### config.mk
export PLATFORM = asap7
export DESIGN_NAME = stream_mux_rr
export DESIGN_NICKNAME = d
export VERILOG_FILES = /design/src/rtl/stream_mux_rr.sv
export SDC_FILE = /design/constraint.sdc
export NUM_CORES = 1
export LEC_CHECK = 0
export BUFFER_PORTS_ARGS = -buffer_cell BUFx4_ASAP7_75t_R
export CAP_MARGIN = 40
export CORE_MARGIN = 2
export CORE_UTILIZATION = 30
export CORNER = BC
export CTS_BUF_LIST = BUFx8_ASAP7_75t_R
export DETAILED_ROUTE_END_ITERATION = 7
export SYNTH_ARGS = -nofsm -noshare
export SYNTH_HDL_FRONTEND = slang
export SYNTH_SLANG_ARGS = --single-unit
### constraint.sdc
# times in ps, capacitances in fF
create_clock -name clk_i -period 240 [get_ports clk_i]
set_input_delay 12 -clock clk_i [delete_from_list [all_inputs] [get_ports clk_i]]
set_output_delay 12 -clock clk_i [all_outputs]
set_load 1 [all_outputs]
### src/rtl/stream_mux_rr.sv
// Round-robin N:1 valid/ready stream mux with a registered output stage.
// Define STREAM_MUX_RR_LOCK_EN to hold the grant on one channel until its packet ends.
module stream_mux_rr #(
  parameter int width_p = 8,
  parameter int channels_p = 4,
  localparam int sel_width_lp = $clog2(channels_p)
) (
  input  logic                          clk_i,
  input  logic                          reset_ni,
  input  logic [channels_p-1:0]         valid_i,
  output logic [channels_p-1:0]         ready_o,
  input  logic [channels_p*width_p-1:0] data_i,
  input  logic [channels_p-1:0]         last_i,
  output logic                          valid_o,
  input  logic                          ready_i,
  output logic [width_p-1:0]            data_o,
  output logic                          last_o,
  output logic [sel_width_lp-1:0]       sel_o
);

  logic [sel_width_lp-1:0] ptr_q;
  logic [sel_width_lp-1:0] grant;
  logic [sel_width_lp-1:0] cand;
  logic                    grant_valid;
  logic                    accept_en;
  logic                    in_xfer;
  logic [channels_p-1:0]   eligible;
  logic [width_p-1:0]      data_sel;
  logic                    last_sel;

`ifdef STREAM_MUX_RR_LOCK_EN
  logic                    lock_q;
  logic [sel_width_lp-1:0] lock_ch_q;

  // While a packet is open only the locked channel may compete, even if it is idle.
  always_comb begin
    eligible = '0;
    if (lock_q) begin
      eligible[lock_ch_q] = valid_i[lock_ch_q];
    end else begin
      eligible = valid_i;
    end
  end

  always_ff @(posedge clk_i or negedge reset_ni) begin
    if (!reset_ni) begin
      lock_q    <= 1'b0;
      lock_ch_q <= '0;
    end else if (in_xfer) begin
      lock_q    <= !last_sel;
      lock_ch_q <= grant;
    end
  end
`else
  assign eligible = valid_i;
`endif

  // Search starts one past the last winner and wraps, so the last winner has lowest priority.
  always_comb begin
    grant_valid = 1'b0;
    grant       = '0;
    cand        = '0;
    for (int i = 0; i < channels_p; i++) begin
      cand = sel_width_lp'((int'(ptr_q) + 1 + i) % channels_p);
      if (!grant_valid && eligible[cand]) begin
        grant_valid = 1'b1;
        grant       = cand;
      end
    end
  end

  always_comb begin
    data_sel = '0;
    last_sel = 1'b0;
    for (int k = 0; k < channels_p; k++) begin
      if (grant == sel_width_lp'(k)) begin
        data_sel = data_i[k*width_p +: width_p];
        last_sel = last_i[k];
      end
    end
  end

  assign accept_en = !valid_o || ready_i;
  assign in_xfer   = grant_valid && accept_en;

  always_comb begin
    ready_o = '0;
    if (reset_ni && grant_valid) begin
      ready_o[grant] = accept_en;
    end
  end

  always_ff @(posedge clk_i or negedge reset_ni) begin
    if (!reset_ni) begin
      valid_o <= 1'b0;
      data_o  <= '0;
      last_o  <= 1'b0;
      sel_o   <= '0;
      ptr_q   <= sel_width_lp'(channels_p - 1);
    end else if (in_xfer) begin
      valid_o <= 1'b1;
      data_o  <= data_sel;
      last_o  <= last_sel;
      sel_o   <= grant;
      ptr_q   <= grant;
    end else if (valid_o && ready_i) begin
      valid_o <= 1'b0;
    end
  end

endmodule

## Yosys cells after proc, flatten, opt, wreduce, memory -nomap -nowiden

Cells that the tools add are included.

| cells by class | value |
|---|---|
| add/sub/neg operators | 4 |
| order comparisons | 6 |
| eq/ne operators | 3 |
| muxes and demuxes | 29 |
| bitwise operators | 1 |
| reductions and logical operators | 14 |

Operator list:

| kind | number |
|---|---|
| 8-bit 2-to-1 mux | 4 |
| 2-bit by 3-bit < comparator with 1-bit output, second input constant | 5 |
| 1-bit 2-to-1 mux | 15 |
| 1-bit binary-select mux with 2-bit select | 4 |
| 2-bit 2-to-1 mux | 4 |
| 1-bit logical AND | 7 |
| 2-bit adder, second input constant | 3 |
| 4-bit AND | 1 |
| 2-bit == test, second input constant | 2 |
| 1-bit zero test | 4 |
| 4-bit 2-to-1 mux | 1 |
| 2-bit by 1-bit adder with 2-bit output, second input constant | 1 |
| 1-bit demux with 2-bit select | 1 |
| 2-bit by 1-bit == test with 1-bit output, second input constant | 1 |
| 2-bit by 1-bit greater-or-equal comparator with 1-bit output, second input constant | 1 |
| 2-bit zero test | 1 |
| 2-bit nonzero test | 1 |
| 1-bit logical OR | 1 |

| storage, ports and cells | value |
|---|---|
| register bits after elaboration | 14 |
| input port bits | 43 |
| output and inout port bits | 16 |
| logic and storage cells | 62 |

## Depth between registers and ports, before layout

Gate-level depths: netlist (run 1).

| logic depth | value |
|---|---|
| word-level depth | 19 |
| mapped depth | 7 |
| mapped depth without buffers | 5 |

## Worst setup path before layout (run 1)

No wires, ideal clock.

| timing path | value |
|---|---|
| path kind | register -> register |
| start point | register ptr_q[1] |
| end point | register data_o[3] |
| library setup time | 14.8 ps |
| arrival | 172.4 ps |
| required time | 225.2 ps |
| path slack | 52.8 ps |
| cell stages (with the launch flop) | 7 |
| path buffers | 1 |
| period minus slack after synthesis | 187.2 ps |
| cells stage by stage | DFFASRHQNx1 AND2x2 AO21x1 AO32x2 NOR3x2 BUFx6f AO221x2 |

| between the ends | value |
|---|---|
| longest elaborated chain between the ends | 18 |
| elaborated cells between the ends (all ways) | 35 |
| those cells by class | 4 x add/sub; 3 x eq/ne; 20 x mux; 8 x reduce/logical |

RTL lines:

| element | RTL line | source |
|---|---|---|
| start: declaration | 21 | `logic [sel_width_lp-1:0] ptr_q;` |
| start signal: assignment | 99 | `ptr_q <= sel_width_lp'(channels_p - 1);` |
| start signal: assignment | 105 | `ptr_q <= grant;` |
| 2-bit by 1-bit adder with 2-bit output (*) | 64 | `cand = sel_width_lp'((int'(ptr_q) + 1 + i) % channels_p);` |
| parallel branches: the longest is 17 deep, another holds 2-bit adder | -- |  |
| end signal: assignment | 102 | `data_o <= data_sel;` |
| end: declaration | 16 | `output logic [width_p-1:0] data_o,` |

Mark *: on every way between the ends. The select of a mux whose other input is x is not followed.
A chain may end at the register's enable or synchronous reset.

## Final worst setup path (run 1)

| timing path | value |
|---|---|
| start point | register ptr_q[0] |
| end point | output ready_o[0] |

| between the ends | value |
|---|---|
| longest elaborated chain between the ends | 19 |
| elaborated cells between the ends (all ways) | 34 |
| those cells by class | 4 x add/sub; 2 x order compare; 19 x mux; 1 x bitwise; 8 x reduce/logical |

RTL lines:

| element | RTL line | source |
|---|---|---|
| 2-bit by 1-bit adder with 2-bit output (*) | 64 |  |
| parallel branches: the longest is 17 deep, another holds 2-bit by 3-bit < comparator with 1-bit output | -- |  |
| 4-bit 2-to-1 mux (*) | 88 | `if (reset_ni && grant_valid) begin` |
| end: declaration | 11 | `output logic [channels_p-1:0] ready_o,` |

Marks and branches as above.

==> flow_summary.toml, run 1 <==
[hold_path]
hp-start = "ready_i"
hold_path_class = "in2reg"

[worst_setup_path]
rr_worst_depth = 6
startpoint = "ptr_q[0]"
cp.required_ps = 228
cp-start-kind = "register"
r2r-end = "data_o[6]"
crit_arrival_ps = 219
cp-end-kind = "primary output"
path_class = "reg2out"
r2r_start = "ptr_q[1]"
path_max_fanout = 21
r2r_slack_ps = 30
endpoint = "ready_o[0]"

[global_routing]
grt_overflow = 0
grtUsageTotal_pct = 4.682
grt_pass1_vias = 1442
grt_pass1_wl_um = 787
grt_max_degree = 22

[floorplan]
pin_count = 59
die_area_um2 = 131.1
floorplan.initialDensity_pct = 32.30
core-area_um2 = 51.55
rows = 26
die_x_um = 11.45
die_y_um = 11.45

[timing]
fin_setup_tns_ps = 0
post-route-min-period_ps = 230.9
drv_slew = 0
timing.fmax_mhz = 4331
rsz0062_at_grt = "no"
setup_viol_count_final = 0
finalHoldViolations = 0
final.setup_skew_ps = 1.004
period_share_pct = 96.21
tightest_slew_ps = 84.48
hold_slack_ps = 0.4161
maxSlewHeadroom_pct = 73.60

[flow_run]
cap_violations = 0

[route]
avgViaCountPerCell = 6.109
drt_first_iter_violations = 55
vias = 1509
drc = 0
dr.pass1.iters = 4
totalWireLength_um = 506
routedWlPerCell_um = 2.049
ant_nets = 0

[final_layout]
finalNetCount = 239
area_delta_synth_final_pct = 47.11
drive_gt1_share_pct = 55.38
layout.cells.most_common = "BUFx4"
utilization_pct = 47.51
final_cell_mix = "BUFx4 (58), AO21x1 (20), OA211x2 (18), INVx1 (15)"
diodes = 0

[cts]
clock_path_buffers = 2
cts.htree.levels = 1
clock_latency_ps = 33
postCtsSetupRepairBufs = 0
cts_tree = "built"
cts_buffers = 3
clkTransAtPathRegs_ps = 10
clock_sinks = 14
cts_root_buffer = "BUFx8"
cts-resized-gates = 0

[run_status]
outcome = "complete, no violations"

[yosys]
postSynthCellCount = 126
synth_cell_types = 26
seq_area_frac_synth_pct = 31.87
synth_warnings = 1
synth_area_um2 = 16.65
syn-mean-instance-area_um2 = 0.1321
ys_ff_latch = 14

[place]
io_buffers = 58
hpwl_um = 407.8
gp_congestion = 0.5081

[pwr]
power.density_nw_per_um2 = 18380
p_leak_uw = 0.01273
power_uw = 450.2
irDropWorstVdd_mv = 3.503
[cells in the mapped netlist]
library cell | number | area [um2]
DFFASRHQNx1 | 14 | 5.307
BUFx6f | 3 | 0.4374
BUFx12f | 1 | 0.2624
AND2x2 | 3 | 0.2624
AO21x1 | 20 | 1.750
OAI21x1 | 4 | 0.4666
OR2x2 | 2 | 0.1750
AOI21x1 | 2 | 0.2333
NAND2x1 | 1 | 0.08748
OA211x2 | 18 | 2.100
OA21x2 | 5 | 0.5103
NOR3x2 | 1 | 0.2916
BUFx3 | 3 | 0.2624
OA31x2 | 1 | 0.2187
AND4x1 | 4 | 0.4082
AO32x2 | 1 | 0.1312
INVx2 | 1 | 0.05832
BUFx4f | 1 | 0.1166
INVx1 | 15 | 0.6561
NOR2x1 | 10 | 0.8748
AND3x1 | 1 | 0.08748
BUFx2 | 3 | 0.2187
TIEHIx1 | 1 | 0.04374
OR4x1 | 1 | 0.1021
INVx8 | 1 | 0.1458
AO221x2 | 9 | 1.443
[final cells by class]
cell class                 instances  area [um2]
tap                               52       1.516
multi-input combinational         84       9.258
fill                             316       27.06
sequential                        14       5.307
timing repair buffer              62       6.240
clock buffer                       4      0.6998
tie                               14      0.6124
inverter                          17      0.8602
[cell families (layout without fill, tap and decap cells)]
family	Yosys count	count (layout)	synth area share [%]
and+or+nand+nor	23	23	13.75
AOI/OAI and AO/OA	60	61	41.16
other	1	14	0.2627
DFF	14	14	31.87
buffers and inverters	28	83	12.96
[routing by layer]
layer	part of all wire (%)	vias up	global-route usage [%]	routed length, um
M1	-	584	-	-
M2	38	783	10.12	191
M3	42	108	7.868	215
M4	12	34	2.567	60
M5	7.7	0	2.604	39
M6	0	0	0	0
M7	0	-	0	0
[how the worst min path moves through the flow]
stage                endpoint  cells after the start
CTS                   valid_o                      3
detailed placement   sel_o[1]                      1
finish                valid_o                      3
global route          valid_o                      3
floorplan            ptr_q[0]                      0
global placement    data_o[1]                      1
[per-stage QoR]
stage	std cells	cell area [um2]	worst slack (ps)
after floorplan	139	17.22	52.78
after global placement	240	23.53	30.90
after detailed placement	240	23.53	27.68
after CTS	247	24.49	9.598
after global routing	247	24.49	1.148
final	247	24.49	9.100
[where the power goes]
group	internal (uW)	switching, uW
Clock	75.1	31.8
Combinational	128	87.3
Sequential	108	20.0
[flip-flops by register name, summed over array words and instances (netlist names)]
name / cells
last_o: 1
data_o: 8
valid_o: 1
ptr_q: 2
sel_o: 2
[worst max-delay path, stage by stage (launching register included)]
cell	delay [ps]
DFFASRHQNx1	53
AND2x2	20
OA31x2	36
OAI21x1	34
AND4x1	21
BUFx4	18
[timing repair]
| action | 4_1_cts | 5_1_grt |
|---|---|---|
| setup endpoints to repair | 2 | 0 |
| hold endpoints to repair | 14 | 0 |
| hold buffers | 2 | 0 |
Power figures use the tool's default switching activity.
==> inputs of run 2 (changes only) <==
--- a/config.mk
+++ b/config.mk
@@ -11,7 +11,9 @@
 export CORE_UTILIZATION = 30
 export CORNER = BC
 export CTS_BUF_LIST = BUFx8_ASAP7_75t_R
+export CTS_CLUSTER_SIZE = 25
 export DETAILED_ROUTE_END_ITERATION = 7
+export RECOVER_POWER = 100
 export SYNTH_ARGS = -nofsm -noshare
 export SYNTH_HDL_FRONTEND = slang
 export SYNTH_SLANG_ARGS = --single-unit
==> flow_summary.toml, run 2 (same netlist as run 1, synthesis figures left out) <==
[timing]
tightest_slew_ps = 85.52
finalHoldViolations = 0
drv_slew = 0
maxSlewHeadroom_pct = 73.28
final.setup_skew_ps = 1.151
period_share_pct = 96.34
fin_setup_tns_ps = 0
timing.fmax_mhz = 4325
post-route-min-period_ps = 231.2
setup_viol_count_final = 0
rsz0062_at_grt = "no"

[pwr]
irDropWorstVdd_mv = 3.478
p_leak_uw = 0.01259
power.density_nw_per_um2 = 18390
power_uw = 447.2

[route]
drc = 0
dr.pass1.iters = 3
wl_m2_um = 193
wl_m3_um = 212
dr.max_layer_used = "M5"
avgViaCountPerCell = 6.174
ant_nets = 0
wl_m4_um = 59
totalWireLength_um = 503
drt_first_iter_violations = 54
routedWlPerCell_um = 2.036
vias = 1525

[worst_setup_path]
cp.required_ps = 228
r2r_start = "ptr_q[1]"
cp-start-kind = "register"
crit_arrival_ps = 219
path_max_fanout = 19
cp-end-kind = "primary output"
path_class = "reg2out"
startpoint = "ptr_q[1]"

[cts]
clock_sinks = 14
cts.htree.levels = 1
clock_path_buffers = 2
clock_latency_ps = 33
cts_tree = "built"
cts-resized-gates = 0
clkTransAtPathRegs_ps = 10
cts_buffers = 3
postCtsSetupRepairBufs = 0
cts_root_buffer = "BUFx8"

[final_layout]
largest_registers = "data_o x8, ptr_q x2, sel_o x2"
utilization_pct = 47.17
finalInstanceArea_um2 = 24.32
final_cell_mix = "BUFx4 (58), AO21x1 (20), OA211x2 (18), INVx1 (15)"
diodes = 0
drive_gt1_share_pct = 54.36
largest_reg_flops = 8
area_delta_synth_final_pct = 46.06
layout.cells.most_common = "BUFx4"
finalNetCount = 239
largest-register = "data_o"
nFillCells = 318

[hold_path]
hold_path_class = "in2reg"
hp-start = "ready_i"

[global_routing]
grtUsageTotal_pct = 4.682
grt_overflow = 0
grt_max_degree = 22
grt_pass1_wl_um = 787
grt_pass1_vias = 1442

[place]
hpwl_um = 407.8
place_area_um2 = 23.53
io_buffers = 58
gp_congestion = 0.5081

[floorplan]
die_area_um2 = 131.1
core-area_um2 = 51.55
rows = 26
floorplan.initialDensity_pct = 32.30
pin_count = 59
die_x_um = 11.45
die_y_um = 11.45

[flow_run]
cap_violations = 0

[run_status]
outcome = "complete, no violations"
## run 2: through the flow
step                std cells  setup slack, ps  hold slack, ps
finish                    247            8.781          0.3028
CTS                       247            9.598          0.1388
floorplan                 139            52.78          -13.79
global placement          240            30.90           21.68
detailed placement        240            27.68           21.50
global route              247            1.112          0.8559
## run 2: metal layers
| metal | vias to the layer above | track usage [%] |
|---|---|---|
| M4 | 34 | 2.567 |
| M6 | 0 | 0 |
| M1 | 585 | - |
| M7 | - | 0 |
| M2 | 800 | 10.12 |
| M5 | 0 | 2.604 |
| M3 | 106 | 7.868 |
## run 2: cell type report
cell class              instances  area (um2)  share of cell area (%)
multi-input cells              84       9.113                   37.47
repair buffers                 62       6.211                   25.54
flip-flops and latches         14       5.307                   21.82
well taps                      52       1.516                   6.235
inverters                      17      0.8602                   3.537
clock buffers                   4      0.6998                   2.878
tie cells                      14      0.6124                   2.518
## run 2: what timing repair did
item / CTS / global route
hold buffers: 2 / 0
setup endpoints to repair: 2 / 0
endpoints found under the hold margin: 14 / 0
## run 2: path summary, 6_finish.rpt
check / end / slack [ps] / depth (start not counted)
max: ready_o[2] / 9 / 6
max reg2reg: data_o[6] / 25 / 6
max in group asynchronous: ptr_q[0] / 196 / 3
min reg2reg: sel_o[1] / 39 / 1
min: valid_o / 0.3 / 3
min in group asynchronous: sel_o[1] / 15 / 3
## run 2: report_power, final
group / leakage (uW) / internal [uW] / switching [uW] / total (uW)
Combinational: 0.0104 / 126 / 85.9 / 212
Clock: 0.000609 / 75.1 / 31.7 / 107
Sequential: 0.00163 / 108 / 20.1 / 128
## run 2: critical path, stage by stage (launching register included)
cell and delay, ps:
DFFASRHQNx1 55, INVx2 13, OAI21x1 17, BUFx2 34, OA21x2 26, AND4x1 22, BUFx4 18
==> inputs of run 3 (changes only) <==
--- a/config.mk
+++ b/config.mk
@@ -13,6 +13,7 @@
 export CTS_BUF_LIST = BUFx8_ASAP7_75t_R
 export CTS_CLUSTER_SIZE = 25
 export DETAILED_ROUTE_END_ITERATION = 7
+export HOLD_SLACK_MARGIN = 15.0
 export RECOVER_POWER = 100
 export SYNTH_ARGS = -nofsm -noshare
 export SYNTH_HDL_FRONTEND = slang
==> flow_summary.toml, run 3 (same netlist as run 1, synthesis figures left out) <==
[run_status]
outcome = "complete, no violations"

[timing]
final.setup_skew_ps = 1.103
finalHoldViolations = 0
maxSlewHeadroom_pct = 73.59
drv_slew = 0
period_share_pct = 96.20
fin_setup_tns_ps = 0
tightest_slew_ps = 84.52
setup_viol_count_final = 0
rsz0062_at_grt = "no"
timing.fmax_mhz = 4331
post-route-min-period_ps = 230.9

[worst_setup_path]
path_max_fanout = 19
cp.required_ps = 228
rr_worst_depth = 6
r2r_slack_ps = 24
r2r_start = "ptr_q[1]"
cp-end-kind = "primary output"
r2r-end = "data_o[6]"
crit_arrival_ps = 219
cp-start-kind = "register"
path_class = "reg2out"

[hold_path]
whs_endpoint = "data_o[3]"
hp-start = "data_i[11]"
min_path_cells = 3
hold_path_class = "in2reg"

[cts]
clkTransAtPathRegs_ps = 10
cts_buffers = 3
postCtsSetupRepairBufs = 0
clock_sinks = 14
cts_root_buffer = "BUFx8"
clock_path_buffers = 2
clock_latency_ps = 33
cts.htree.levels = 1
cts_tree = "built"
cts-resized-gates = 0

[final_layout]
layout.cells.most_common = "BUFx4"
area_delta_synth_final_pct = 47.81
largest_registers = "data_o x8, ptr_q x2, sel_o x2"
largest-register = "data_o"
final_cell_mix = "BUFx4 (58), AO21x1 (20), OA211x2 (18), INVx1 (15)"
largest_reg_flops = 8
diodes = 0
finalInstanceArea_um2 = 24.61
finalNetCount = 243
drive_gt1_share_pct = 55.28
fin_cells = 251

[place]
dp.cells = 240
place_area_um2 = 23.53
io_buffers = 58
gp_congestion = 0.5081
hpwl_um = 407.8

[floorplan]
die_x_um = 11.45
pin_count = 59
die_area_um2 = 131.1
floorplan.initialDensity_pct = 32.30
rows = 26
core-area_um2 = 51.55
die_y_um = 11.45

[route]
totalWireLength_um = 505
drt_first_iter_violations = 39
vias = 1566
ant_nets = 0
routedWlPerCell_um = 2.012
dr.pass1.iters = 4
avgViaCountPerCell = 6.239
drc = 0

[global_routing]
grt_max_degree = 22
grt_overflow = 0
grt_pass1_wl_um = 791
grtUsageTotal_pct = 4.697
grt_pass1_vias = 1463

[pwr]
p_leak_uw = 0.01276
power.density_nw_per_um2 = 18240
power_uw = 448.8
irDropWorstVdd_mv = 3.479

[flow_run]
cap_violations = 0
run 3: cell types whose count changed in the layout (fill, tap and decap cells not counted), sizes merged:
cell,change
BUF,+4
run 3: area by class of cell:
| cell class | count | area (um2) |
|---|---|---|
| multi-input combinational | 84 | 9.113 |
| inverter | 17 | 0.8602 |
| tap | 52 | 1.516 |
| timing repair buffer | 66 | 6.503 |
| tie | 14 | 0.6124 |
| sequential | 14 | 5.307 |
| clock buffer | 4 | 0.6998 |
| fill | 319 | 26.94 |
run 3: through the flow:
step / setup WS (ps) / utilization (%) / hold slack, ps
floorplan: 52.78 / - / -13.79
global placement: 30.90 / 45.64 / 21.68
detailed placement: 27.68 / 45.64 / 21.50
CTS: 9.598 / 48.08 / 15.26
global route: 1.112 / 47.74 / 15.59
finish: 9.122 / 47.74 / 15.44
run 3: worst max-delay path by stage:
stage / endpoint / slack (ps) / cells after the start / start
floorplan: data_o[3] / 53 / 6 / ptr_q[1]
global placement: data_o[2] / 31 / 5 / ptr_q[0]
detailed placement: data_o[2] / 28 / 5 / ptr_q[0]
CTS: ready_o[0] / 10 / 5 / ptr_q[0]
global route: ready_o[0] / 1 / 5 / ptr_q[0]
finish: ready_o[2] / 9 / 6 / ptr_q[1]
run 3: where the power goes:
group / internal [uW] / switching, uW / total [uW]
Sequential: 108 / 20.1 / 128
Combinational: 127 / 86.4 / 214
Clock: 75.1 / 31.7 / 107
run 3: timing repair:
| item | 4_1_cts | 5_1_grt |
|---|---|---|
| hold buffers | 6 | 0 |
| endpoints found under the setup margin | 2 | 0 |
| hold endpoints to repair | 16 | 0 |
run 3: layer usage:
| metal | GRT usage, % | wire [um] | vias up |
|---|---|---|---|
| M1 | - | - | 593 |
| M2 | 10.18 | 191 | 809 |
| M3 | 7.959 | 213 | 127 |
| M4 | 2.537 | 61 | 37 |
| M5 | 2.543 | 39 | 0 |
| M6 | 0 | 0 | 0 |
| M7 | 0 | 0 | - |
run 3: critical path, cell delays in order (launching register included):
cell	delay, ps
DFFASRHQNx1	55
INVx2	13
OAI21x1	17
BUFx2	33
OA21x2	26
AND4x1	22
BUFx4	18
